<file path="config.mk">
export PLATFORM = asap7
export DESIGN_NAME = nor_gate_bank
export DESIGN_NICKNAME = d
export VERILOG_FILES = /design/src/rtl/nor_gate_bank.sv
export SDC_FILE = /design/constraint.sdc
export NUM_CORES = 1
export LEC_CHECK = 0
export ABC_AREA = 0
export BUFFER_PORTS_ARGS = -buffer_cell BUFx4_ASAP7_75t_R
export CAP_MARGIN = 40
export CORE_ASPECT_RATIO = 1.5
export CORE_UTILIZATION = 52
export CORNER = BC
export CTS_BUF_LIST = BUFx8_ASAP7_75t_R
export DETAILED_ROUTE_END_ITERATION = 7
export PLACE_DENSITY = 0.78
export RECOVER_POWER = 100
export SLEW_MARGIN = 20
export SYNTH_ARGS = -nofsm -noshare
export SYNTH_HDL_FRONTEND = slang
export SYNTH_SLANG_ARGS = --single-unit
</file>
<file path="constraint.sdc">
# times in ps, capacitances in fF
create_clock -name clk -period 190 [get_ports clk]
set_input_delay 28.5 -clock clk [delete_from_list [all_inputs] [get_ports clk]]
set_output_delay 28.5 -clock clk [all_outputs]
set_load 3 [all_outputs]
</file>
<file path="src/rtl/nor_gate_bank.sv">
// Bank of independent clocked 2-input NOR channels with input synchronisers,
// an output stability filter, registered pad enables and saturating change counters.
module nor_gate_bank #(
  parameter int CHANNELS    = 4,
  parameter int SYNC_STAGES = 2,
  parameter int FILTER_LEN  = 4,
  parameter int CNT_W       = 8
) (
  input  logic                      clk,
  input  logic                      rst,
  input  logic                      en,
  input  logic [CHANNELS-1:0]       a,
  input  logic [CHANNELS-1:0]       b,
  input  logic [CHANNELS-1:0]       oe,
  input  logic                      cnt_clr,
  output logic [CHANNELS-1:0]       y,
  output logic [CHANNELS-1:0]       y_en,
  output logic [CHANNELS-1:0]       y_change,
  output logic [CHANNELS*CNT_W-1:0] edge_cnt
);

  // fcnt only ever needs to hold FILTER_LEN-1; keep at least one bit for FILTER_LEN=1.
  localparam int                FCNT_W   = (FILTER_LEN > 1) ? $clog2(FILTER_LEN) : 1;
  localparam logic [FCNT_W-1:0] FCNT_MAX = FCNT_W'(FILTER_LEN - 1);
  localparam logic [CNT_W-1:0]  CNT_MAX  = '1;

  logic [CHANNELS-1:0] y_en_q;
  logic [CHANNELS-1:0] y_en_d;

  assign y_en_d = oe & {CHANNELS{en}};

  always_ff @(posedge clk or posedge rst) begin
    if (rst) begin
      y_en_q <= '0;
    end else begin
      y_en_q <= y_en_d;
    end
  end

  assign y_en = y_en_q;

  genvar gi;
  generate
    for (gi = 0; gi < CHANNELS; gi++) begin : g_chan
      logic [SYNC_STAGES-1:0] a_sync_q;
      logic [SYNC_STAGES-1:0] b_sync_q;
      logic                   raw;
      logic [FCNT_W-1:0]      fcnt_q;
      logic [FCNT_W-1:0]      fcnt_d;
      logic                   y_q;
      logic                   y_d;
      logic                   chg_q;
      logic                   chg_d;
      logic [CNT_W-1:0]       cnt_q;
      logic [CNT_W-1:0]       cnt_d;

      always_ff @(posedge clk or posedge rst) begin
        if (rst) begin
          a_sync_q <= '0;
          b_sync_q <= '0;
        end else begin
          a_sync_q[0] <= a[gi];
          b_sync_q[0] <= b[gi];
          for (int s = 1; s < SYNC_STAGES; s++) begin
            a_sync_q[s] <= a_sync_q[s-1];
            b_sync_q[s] <= b_sync_q[s-1];
          end
        end
      end

      assign raw = ~(a_sync_q[SYNC_STAGES-1] | b_sync_q[SYNC_STAGES-1]);

      // Any cycle without a pending deviation (or with en low) restarts the filter.
      always_comb begin
        fcnt_d = '0;
        y_d    = y_q;
        chg_d  = 1'b0;
        if (en && (raw != y_q)) begin
          if (fcnt_q == FCNT_MAX) begin
            y_d   = raw;
            chg_d = 1'b1;
          end else begin
            fcnt_d = fcnt_q + 1'b1;
          end
        end
      end

      always_comb begin
        cnt_d = cnt_q;
        if (cnt_clr) begin
          cnt_d = '0;
        end else if (chg_q && (cnt_q != CNT_MAX)) begin
          cnt_d = cnt_q + 1'b1;
        end
      end

      always_ff @(posedge clk or posedge rst) begin
        if (rst) begin
          fcnt_q <= '0;
          y_q    <= 1'b1;
          chg_q  <= 1'b0;
          cnt_q  <= '0;
        end else begin
          fcnt_q <= fcnt_d;
          y_q    <= y_d;
          chg_q  <= chg_d;
          cnt_q  <= cnt_d;
        end
      end

      assign y[gi]                      = y_q;
      assign y_change[gi]               = chg_q;
      assign edge_cnt[gi*CNT_W +: CNT_W] = cnt_q;
    end
  endgenerate

endmodule

</file>
# After elaboration in Yosys (flattened, before gate mapping)
# Cells that the tools add are included.
# word_totals
reg_bits	68
output_inout_bits	44
# classes
addsub	8
eq_ne	12
n_mux	24
n_bitwise	9
n_reduce_logical	16
# ops
cell	n
8-bit 2-to-1 mux	8
8-bit by 1-bit adder with 8-bit output (second input constant)	4
8-bit inequality test (second input constant)	4
2-bit 2-to-1 mux	8
2-bit by 1-bit adder with 2-bit output (second input constant)	4
2-bit == test (second input constant)	4
1-bit logical AND	8
1-bit 2-to-1 mux	8
2-bit AND reduction	4
2-bit nonzero test	4
4-bit AND	1
1-bit inequality test	4
1-bit inverter	4
1-bit bitwise OR	4

# Depth between registers and ports, before layout
# Gate-level depths: netlist (run 1).
# depth
depth_word	5
mapped_depth	5

# Least setup slack after synthesis (run 1)
# Ideal clock, no wire load.
# synth_path
path_type	reg-to-reg
from	register g_chan[1].cnt_q[4]
to	register g_chan[1].cnt_q[5]
setup_ps	14.8
arrival_ps	158.6
t_required_ps	175.2
path_slack_ps	16.6
stages_incl_launch_ff	6
n_path_buf	1
synth_period_minus_slack_ps	173.4
path_cell_list	DFFASRHQNx1 BUFx6f OR5x2 NAND3x2 OR3x1 AND3x2
# synth_via
elab_chain_len	3
elab_cells_between_ends	6
classes_between	1 x add/sub; 1 x eq/ne; 2 x mux; 2 x reduce/logical
# synth_lines
element	line	source
from (decl)	54	logic [CNT_W-1:0] cnt_q;
from (signal assigned)	107	cnt_q <= cnt_d;
8-bit by 1-bit adder with 8-bit output / 8-bit inequality test (equally long branches)	93, 92	
8-bit 2-to-1 mux / 1-bit logical AND (equally long branches)	92	end else if (chg_q && (cnt_q != CNT_MAX)) begin
8-bit 2-to-1 mux / 2-bit nonzero test (equally long branches)	n/a	
# Parallel ways exist; a longest one is shown, timed or not. The select of a mux whose other input is x is not followed.
# A chain may end at the register's enable or synchronous reset.

# Worst setup path after layout (run 1)
# layout_path
from	register g_chan[1].cnt_q[3]
to	register g_chan[1].cnt_q[5]
# The elaborated chain is that of the path after synthesis.

==> results.py, run 1 <==
metrics = {
    "floorplan": {
        "chipWidth_um": 9.60,
        "rows": 41,
        "die-area_um2": 129,
        "die_h_um": 13.4,
        "coreArea_um2": 83.7,
        "start_util_pct": 53.8,
        "pin_count": 60,
    },
    "clock_network": {
        "clk_path_buf_depth": 2,
        "cts_resized": 0,
        "clk_pin_slew_ps": 11,
        "cts_tree": "built",
        "root_buffer": "BUFx8",
        "htreeDepth": 3,
        "clock_latency_ps": 39,
        "cts_made_buffers": 9,
        "cts_sinks": 68,
    },
    "timing": {
        "worstMarginPinSlew_ps": 165,
        "post-route-min-period_ps": 174,
        "setup-violations-final": 0,
        "finClkSkew_ps": 2.12,
        "drv_slew": 0,
        "rsz0062_at_grt": "no",
        "hold_viol_final": 0,
        "fmax_mhz": 5730,
        "fin_crit_sh_pct": 91.8,
        "setup_tns_ps": 0,
        "slew_headroom_pct": 48.5,
    },
    "detailed_routing": {
        "ant_nets": 0,
        "wl_um": 749,
        "detail_route.first_pass.iterations": 2,
        "drcViolationCount": 0,
        "viasPerCell": 5.74,
        "routedWlPerCell_um": 1.42,
        "drt_iter0_drc": 40,
        "via_count": 3026,
    },
    "power_and_ir_drop": {
        "switching_share_pct": 26.0,
        "pwr-share-seq_pct": 38.9,
        "powerDensity_mw_per_mm2": 15000,
        "finalPower_mw": 0.891,
        "p_switching_mw": 0.232,
        "power_frac_clock_pct": 53.0,
        "power_frac_comb_pct": 8.2,
        "cellInternalPower_mw": 0.659,
        "p_leak_nw": 28.4,
        "peakVddDrop_uv": 7590,
    },
    "global_route": {
        "overflow": 0,
        "grt_max_degree": 26,
        "grt_pass1_wl_mm": 1.26,
        "grt_pass1_vias": 2952,
        "track_usage_pct": 7.67,
    },
    "flow_run": {
        "max-cap-violations": 0,
    },
    "placement": {
        "io_buffers": 59,
        "postPlaceCellArea_um2": 57.0,
        "gp_congestion": 0.542,
        "place_inst": 503,
        "dp_hpwl_um": 581,
    },
    "critical_path": {
        "path_buf_inv": 0,
        "required_ps": 215,
        "critPathArrivalTime_ps": 199,
        "critical_path_class": "reg -> reg",
        "crit_fanout": 5,
        "startpoint_type": "flop",
        "cp_slowest_cell": "DFFASRHQNx1",
        "path_delay_family": "simple AND/OR/NAND/NOR gates",
        "worstSetupEndpointType": "flop",
        "max_stage_delay_ps": 49,
        "worstPathCellList": "OR5x1 > NAND3x2 > OR3x1 > AND3x2",
    },
    "yosys": {
        "yosysWarningCount": 1,
        "synth_top_flop_cell": "DFFASRHQNx1",
        "synth-seq-cells": 68,
        "syn_area_per_cell_um2": 0.155,
        "synthCells": 290,
        "async_flop_share_pct": 100,
        "ys_types": 29,
        "netlist_area_um2": 45.0,
        "yosysSeqAreaShare_pct": 57.3,
    },
    "layout": {
        "drive_above_1_share_pct": 31.7,
        "fin_area_um2": 59.5,
        "syn_to_final_growth_pct": 32.2,
        "nets": 456,
        "diodes": 0,
        "layout.cells.non_filler": 527,
    },
    "min_path": {
        "hp-class": "in -> reg",
    },
    "outcome": {
        "outcome": "finished, final reports clean",
    },
}
## layout by cell type, fill, tap and decap left out, types with 10 or more instances in the layout
cell type | Yosys | final
AND2x2 | 13 | 13
INVx1 | 65 | 68
BUFx4 | 0 | 58
BUFx8 | 0 | 12
DFFASRHQNx1 | 68 | 68
TIEHIx1 | 1 | 68
OR3x1 | 19 | 19
AND3x1 | 16 | 16
BUFx2 | 12 | 24
AND4x1 | 10 | 10
## final cells by class
class | instances | area [µm²]
flip-flops and latches | 68 | 25.8
well taps | 82 | 2.39
clock buffers | 12 | 2.10
clock inverters | 4 | 0.190
tie cells | 68 | 2.97
repair buffers | 85 | 7.93
multi-input cells | 143 | 15.3
fillers | 443 | 24.2
inverters | 65 | 2.84
## final timing paths
kind                                                 startpoint  slack (ps)  depth (start not counted)                         endpoint
worst max-delay path             g_chan[1].cnt_q[3]$_DFFE_PP0P_          16                          4   g_chan[1].cnt_q[5]$_DFFE_PP0P_
worst min-delay path                                       a[1]           4                          2  g_chan[1].a_sync_q[0]$_DFF_PP0_
min in group asynchronous                                   rst          30                          2  g_chan[3].b_sync_q[0]$_DFF_PP0_
worst min register to register  g_chan[1].a_sync_q[0]$_DFF_PP0_          31                          1  g_chan[1].a_sync_q[1]$_DFF_PP0_
worst max register to register   g_chan[1].cnt_q[3]$_DFFE_PP0P_          16                          4   g_chan[1].cnt_q[5]$_DFFE_PP0P_
max in group asynchronous                                   rst          67                          3   g_chan[2].cnt_q[2]$_DFFE_PP0P_
## worst register-to-register path, stage delays in order, from the launching register on
cell         delay [ps]
DFFASRHQNx1          49
OR5x1                49
NAND3x2              26
OR3x1                16
AND3x2               20
## kinds of logic (layout without fill, tap and decap cells)
group	Yosys count	count (layout)	synth area share [%]
buffers and inverters	78	166	8.59
other	1	68	0.0972
flip-flops	68	68	57.3
AND/OR/NAND/NOR	89	89	19.2
XOR/XNOR	12	12	4.28
AO/OA/AOI/OAI	42	42	10.5
## power groups by stage
stage / Clock [mW] / Combinational [mW] / Sequential (mW)
6_report: 0.472 / 0.0729 / 0.347
5_1_grt: 0.495 / 0.0772 / 0.347
4_1_cts: 0.479 / 0.0742 / 0.347
3_5_place_dp: 0 / 0.0706 / 0.354
3_3_place_gp: 0 / 0.0699 / 0.353
2_1_floorplan: 0 / 0.0486 / 0.353
## sequential cells by signal (all words and copies together) (netlist names)
signal	flops
g_chan.a_sync_q	8
g_chan.y_q	4
g_chan.fcnt_q	8
g_chan.cnt_q	32
g_chan.chg_q	4
g_chan.b_sync_q	8
y_en	4
## cell usage after synthesis (all sizes together) (3+ instances only)
| library cell | number | area share (%) |
|---|---|---|
| OAI21 | 6 | 1.6 |
| AOI21 | 9 | 2.3 |
| OR4 | 7 | 1.6 |
| OA21 | 7 | 1.6 |
| XNOR2 | 8 | 2.9 |
| AND4 | 10 | 2.3 |
| NOR2 | 9 | 1.7 |
| BUF | 13 | 2.3 |
| XOR2 | 4 | 1.4 |
| NAND2 | 3 | 0.58 |
| NOR3 | 3 | 1.1 |
| AND3 | 17 | 3.3 |
| AO21 | 9 | 1.7 |
| AOI211 | 3 | 1.2 |
| INV | 65 | 6.3 |
| OR3 | 19 | 3.7 |
| OR5 | 5 | 1.3 |
| AND2 | 13 | 2.5 |
| OA211 | 6 | 1.6 |
| DFFASRHQN | 68 | 57 |
## layer usage
metal | routed length, µm | GRT usage [%]
M2 | 239 | 14.5
M3 | 397 | 16.5
M4 | 75 | 3.21
M5 | 37 | 3.38
M6 | 0 | 0
M7 | 0 | 0
## per-stage QoR
step	hold slack (ps)	setup slack, ps	utilization [%]
floorplan	18.5	16.6	-
global placement	30.9	23.8	68.1
detailed placement	31.3	21.8	68.1
CTS	3.66	16.2	71.5
global route	2.39	10.3	71.1
finish	4.39	15.6	71.1
## timing repair
item | in CTS | in global routing
hold endpoints to repair | 8 | 0
hold buffers | 8 | 0
setup buffers | 0 | 0
No activity file was read; power rests on OpenSTA's default activity.
==> inputs of run 2 (changes only) <==
- CORE_MARGIN: not set -> 1.5
==> run 2 against run 1 <==
  * Sequential cell count stayed put
  * Largest power group unchanged
  * Utilization is 0.63 points lower
  * Cell area is 0.88% lower
  * Maximum frequency is 0.84% lower
  * Non-clock buffer count is 1 lower
  * Critical path depth is 2 lower
  * Largest cell class unchanged
  * Combinational power is 0.5% lower
  * Die area is 19% higher
==> results.py, run 2 (synthesis results as in run 1) <==
metrics = {
    "outcome": {
        "outcome": "finished, final reports clean",
    },
    "timing": {
        "worstMarginPinSlew_ps": 203,
        "fin_crit_sh_pct": 92.6,
        "setup-violations-final": 0,
        "drv_slew": 0,
        "slew_headroom_pct": 36.5,
        "post-route-min-period_ps": 176,
        "hold_viol_final": 0,
        "fmax_mhz": 5680,
        "rsz0062_at_grt": "no",
        "finClkSkew_ps": 2.47,
        "setup_tns_ps": 0,
    },
    "layout": {
        "syn_to_final_growth_pct": 31.1,
        "drive_above_1_share_pct": 31.2,
        "final_cell_mix": "DFFASRHQNx1 (68), TIEHIx1 (68), INVx1 (67)",
        "largest-register": "g_chan.cnt_q",
        "nets": 455,
        "diodes": 0,
        "fin_area_um2": 59.0,
        "largest_register_ffs": 32,
    },
    "power_and_ir_drop": {
        "cellInternalPower_mw": 0.592,
        "powerDensity_mw_per_mm2": 14000,
        "p_switching_mw": 0.233,
        "power_frac_comb_pct": 8.8,
        "p_leak_nw": 27.9,
        "switching_share_pct": 28.3,
        "pwr-share-seq_pct": 42.0,
        "peakVddDrop_uv": 5310,
        "power_frac_clock_pct": 49.2,
    },
    "placement": {
        "dp_hpwl_um": 625,
        "io_buffers": 59,
        "postPlaceCellArea_um2": 56.9,
        "gp_congestion": 0.522,
    },
    "clock_network": {
        "clk_path_buf_depth": 2,
        "cts_sinks": 68,
        "cts_tree": "built",
        "cts_resized": 0,
        "htreeDepth": 3,
        "cts_made_buffers": 9,
        "root_buffer": "BUFx8",
        "clk_pin_slew_ps": 12,
        "clock_latency_ps": 40,
    },
    "detailed_routing": {
        "ant_nets": 0,
        "wl_m3_um": 447,
        "routedWlPerCell_um": 1.55,
        "wl_m2_um": 261,
        "wl_um": 811,
        "viasPerCell": 5.82,
        "top_layer_used": "M5",
        "wl_m4_um": 65,
        "via_count": 3051,
        "detail_route.first_pass.iterations": 3,
        "drcViolationCount": 0,
        "drt_iter0_drc": 70,
    },
    "global_route": {
        "grt_pass1_wl_mm": 1.39,
        "grt_pass1_vias": 3021,
        "grt_max_degree": 33,
        "overflow": 0,
        "track_usage_pct": 6.94,
    },
    "critical_path": {
        "rrSetupSlack_ps": 16,
        "reg2regPathDepth": 4,
        "worstSetupEndpointType": "output pin",
        "crit_fanout": 6,
        "required_ps": 162,
        "r2r-start": "g_chan[1].cnt_q[3]$_DFFE_PP0P_",
        "critical_path_class": "reg -> out",
        "critPathArrivalTime_ps": 147,
        "startpoint_type": "flop",
        "reg2reg_to": "g_chan[1].cnt_q[5]$_DFFE_PP0P_",
    },
    "floorplan": {
        "start_util_pct": 53.8,
        "coreArea_um2": 83.7,
        "rows": 41,
        "chipWidth_um": 10.6,
        "die-area_um2": 152,
        "die_h_um": 14.4,
        "pin_count": 60,
    },
    "flow_run": {
        "max-cap-violations": 0,
    },
    "min_path": {
        "hold_depth": 2,
        "hold_start": "a[0]",
        "holdPathEnd": "g_chan[0].a_sync_q[0]$_DFF_PP0_",
        "hp-class": "in -> reg",
    },
}
==> run 2: cell count changes in the layout (fill, tap and decap cells not counted) <==
cell	previous run	this run
BUFx8	12	9
INVx1	68	67
OR4x1	6	7
INVx3	0	1
BUFx2	24	23
INVx2	1	2
OR4x2	1	0
==> run 2: worst max path at each step <==
stage	cells past startpoint	slack (ps)	to	from
after floorplan	5	17	g_chan[1].cnt_q[5]$_DFFE_PP0P_	g_chan[1].cnt_q[4]$_DFFE_PP0P_
after global placement	4	24	g_chan[1].cnt_q[5]$_DFFE_PP0P_	g_chan[1].cnt_q[3]$_DFFE_PP0P_
after detailed placement	4	21	g_chan[1].cnt_q[5]$_DFFE_PP0P_	g_chan[1].cnt_q[3]$_DFFE_PP0P_
after CTS	2	14	y_change[3]	g_chan[3].chg_q$_DFF_PP0_
after global routing	2	8	y_change[3]	g_chan[3].chg_q$_DFF_PP0_
final	2	14	y_change[3]	g_chan[3].chg_q$_DFF_PP0_
==> run 2: worst max-delay path, stage by stage, from the launching register on <==
cell and delay (ps):
DFFASRHQNx1 56, INVx1 24, BUFx4 26
==> run 2: cell type report <==
class | instances | area, µm²
clock buffer | 9 | 1.57
clock inverter | 5 | 0.277
fill | 456 | 24.7
inverter | 65 | 2.84
multi-input combinational | 143 | 15.3
sequential | 68 | 25.8
tap | 82 | 2.39
tie | 68 | 2.97
timing repair buffer | 84 | 7.86
==> run 2: timing repair <==
action / CTS / global route
setup buffers: 0 / 0
endpoints found under the hold margin: 8 / 0
hold buffers: 8 / 0
==> run 2: stage by stage <==
step	power, mW	hold WS, ps	instances	utilization [%]	worst slack [ps]
2_1_floorplan	0.402	18.5	357	-	16.6
3_3_place_gp	0.423	30.9	502	68.0	23.6
3_5_place_dp	0.424	31.2	502	68.0	21.1
4_1_cts	0.832	3.44	524	70.9	13.9
5_1_grt	0.855	2.41	524	70.5	8.17
6_report	0.825	3.83	524	70.5	14.1
==> run 2: per-layer routing <==
metal | up-vias | global-route usage (%)
M3 | 170 | 15.6
M2 | 1672 | 12.9
M4 | 44 | 2.13
M7 | - | 0
M6 | 0 | 0
M1 | 1165 | -
M5 | 0 | 3.15
==> run 2: power groups by stage <==
stage | clock network (mW) | registers, mW | logic (mW)
finish | 0.406 | 0.347 | 0.0725
global route | 0.430 | 0.347 | 0.0772
CTS | 0.412 | 0.347 | 0.0737
detailed placement | 0 | 0.354 | 0.0701
global placement | 0 | 0.353 | 0.0694
floorplan | 0 | 0.353 | 0.0486
==> inputs of run 3 (changes only) <==
- BUFFER_PORTS_ARGS: -buffer_cell BUFx4_ASAP7_75t_R -> not set
- CORE_UTILIZATION: 52 -> 55
- DONT_BUFFER_PORTS: not set -> 1
- PLACE_DENSITY: 0.78 -> 0.75
==> run 3 against run 2 <==
  * Maximum frequency down 0.88%
  * First-iteration DRC count rose by 54%
  * Sequential power is essentially flat
  * Utilization fell by 0.82 points
  * Clock skew up 0.27 ps
  * Hold slack better by 6.3 ps
  * Via count fell by 2.6%
  * Global-route usage is 0.16 points higher
  * Combinational power decreased by 2.9%
  * Final cell count shrank 5.7%
  * Sequential cell count stayed put
  * Critical path type is now reg -> reg
  * Largest power group unchanged
  * Highest routed layer unchanged
==> results.py, run 3 (synthesis results as in run 1) <==
metrics = {
    "outcome": {
        "outcome": "finished, final reports clean",
    },
    "timing": {
        "drv_slew": 0,
        "slew_headroom_pct": 49.1,
        "setup-violations-final": 0,
        "worstMarginPinSlew_ps": 163,
        "hold-worst-slack_ps": 10.1,
        "setup_tns_ps": 0,
        "fin_crit_sh_pct": 93.4,
        "finClkSkew_ps": 2.74,
        "hold_viol_final": 0,
        "fmax_mhz": 5630,
        "rsz0062_at_grt": "no",
        "post-route-min-period_ps": 177,
    },
    "placement": {
        "dp_hpwl_um": 591,
        "gp_congestion": 0.574,
        "io_buffers": 0,
    },
    "critical_path": {
        "crit_fanout": 5,
        "rrSetupSlack_ps": 13,
        "reg2reg_to": "g_chan[1].cnt_q[5]$_DFFE_PP0P_",
        "worstSetupEndpointType": "flop",
        "critical_path_class": "reg -> reg",
        "required_ps": 216,
        "startpoint_type": "flop",
        "critPathArrivalTime_ps": 203,
        "reg2regPathDepth": 4,
        "r2r-start": "g_chan[1].cnt_q[3]$_DFFE_PP0P_",
    },
    "power_and_ir_drop": {
        "pwr-share-seq_pct": 39.4,
        "p_leak_nw": 23.7,
        "peakVddDrop_uv": 5540,
        "cellInternalPower_mw": 0.620,
        "switching_share_pct": 29.4,
        "p_switching_mw": 0.258,
        "powerDensity_mw_per_mm2": 15900,
        "power_frac_comb_pct": 8.0,
        "power_frac_clock_pct": 52.6,
    },
    "layout": {
        "nets": 425,
        "drive_above_1_share_pct": 27.1,
        "largest-register": "g_chan.cnt_q",
        "final_cell_mix": "DFFASRHQNx1 (68), TIEHIx1 (68), INVx1 (65)",
        "multi_input_area_um2": 15.2,
        "seq_area_um2": 25.8,
        "largest_register_ffs": 32,
        "fillers": 425,
        "syn_to_final_growth_pct": 22.8,
        "diodes": 0,
    },
    "clock_network": {
        "htreeDepth": 3,
        "clk_pin_slew_ps": 12,
        "cts_sinks": 68,
        "cts_tree": "built",
        "clock_latency_ps": 40,
        "clk_path_buf_depth": 2,
        "cts_made_buffers": 9,
        "root_buffer": "BUFx8",
    },
    "min_path": {
        "hold_start": "b[2]",
        "holdPathEnd": "g_chan[2].b_sync_q[0]$_DFF_PP0_",
        "hp-class": "in -> reg",
        "hold_depth": 3,
    },
    "detailed_routing": {
        "ant_nets": 0,
        "wl_um": 821,
        "drt_iter0_drc": 108,
        "detail_route.first_pass.iterations": 2,
        "viasPerCell": 6.02,
        "routedWlPerCell_um": 1.66,
        "drcViolationCount": 0,
        "via_count": 2972,
    },
    "global_route": {
        "grt_pass1_vias": 2835,
        "grt_max_degree": 28,
        "track_usage_pct": 7.09,
        "grt_pass1_wl_mm": 1.32,
        "overflow": 0,
    },
    "floorplan": {
        "die_h_um": 14.1,
        "coreArea_um2": 79.3,
        "start_util_pct": 56.7,
        "rows": 40,
        "pin_count": 60,
        "chipWidth_um": 10.4,
        "die-area_um2": 146,
    },
    "flow_run": {
        "max-cap-violations": 0,
    },
}
-- run 3: changes by cell type in the layout (fill, tap and decap cells not counted), moves of 2 or more --
cell   change
INVx4      +2
INVx1      -2
BUFx2     +31
BUFx3      -3
BUFx4     -58
-- run 3: worst max-delay path, cell delays in order, from the launching register on --
cell	delay, ps
DFFASRHQNx1	50
OR5x2	47
NAND3x1	28
OR3x1	18
AND3x2	20
-- run 3: layout make-up --
| cell class | count | share of cell area, % |
|---|---|---|
| clock buffers | 10 | 3.17 |
| clock inverters | 6 | 0.845 |
| inverters | 65 | 5.15 |
| multi-input cells | 143 | 27.4 |
| flip-flops and latches | 68 | 46.7 |
| well taps | 80 | 4.22 |
| tie cells | 68 | 5.38 |
| repair buffers | 54 | 7.13 |
-- run 3: power groups by stage --
stage          clock, mW  combinational, mW  sequential, mW
2_1_floorplan          0             0.0486           0.353
3_3_place_gp           0             0.0487           0.353
3_5_place_dp           0             0.0491           0.354
4_1_cts            0.468             0.0699           0.346
5_1_grt            0.486             0.0746           0.347
6_report           0.462             0.0704           0.346
-- run 3: per-layer routing --
| metal | global-route usage (%) | vias to the layer above | routed length (µm) |
|---|---|---|---|
| M7 | 0 | - | 0 |
| M1 | - | 1108 | - |
| M2 | 13.1 | 1631 | 262 |
| M3 | 15.0 | 198 | 422 |
| M5 | 2.84 | 0 | 40 |
| M6 | 0 | 0 | 0 |
| M4 | 3.92 | 35 | 95 |
-- run 3: repair_timing --
item | CTS | global route
endpoints found under the hold margin | 59 | 0
setup buffers | 0 | 0
resized for setup | 0 | 0
hold buffers | 36 | 0
setup endpoints to repair | 0 | 0
-- run 3: metrics by stage --
| step | std cells | power [mW] | setup slack, ps | instance area, µm² | util (%) |
|---|---|---|---|---|---|
| finish | 494 | 0.878 | 12.5 | 55.2 | 69.7 |
| global route | 494 | 0.907 | 9.82 | 55.2 | 69.7 |
| CTS | 494 | 0.884 | 18.7 | 55.7 | 70.2 |
| detailed placement | 442 | 0.403 | 20.9 | 50.8 | 64.1 |
| global placement | 442 | 0.402 | 23.2 | 50.8 | 64.1 |
| floorplan | 357 | 0.402 | 16.6 | 47.9 | - |
-- run 3: worst max-delay path by stage --
| stage | from | to | slack, ps | cells past startpoint |
|---|---|---|---|---|
| 6_report | g_chan[1].cnt_q[3]$_DFFE_PP0P_ | g_chan[1].cnt_q[5]$_DFFE_PP0P_ | 13 | 4 |
| 5_1_grt | g_chan[1].cnt_q[3]$_DFFE_PP0P_ | g_chan[1].cnt_q[5]$_DFFE_PP0P_ | 10 | 4 |
| 4_1_cts | g_chan[1].cnt_q[3]$_DFFE_PP0P_ | g_chan[1].cnt_q[5]$_DFFE_PP0P_ | 19 | 4 |
| 3_5_place_dp | g_chan[1].cnt_q[3]$_DFFE_PP0P_ | g_chan[1].cnt_q[5]$_DFFE_PP0P_ | 21 | 4 |
| 3_3_place_gp | g_chan[1].cnt_q[3]$_DFFE_PP0P_ | g_chan[1].cnt_q[5]$_DFFE_PP0P_ | 23 | 4 |
| 2_1_floorplan | g_chan[1].cnt_q[4]$_DFFE_PP0P_ | g_chan[1].cnt_q[5]$_DFFE_PP0P_ | 17 | 5 |
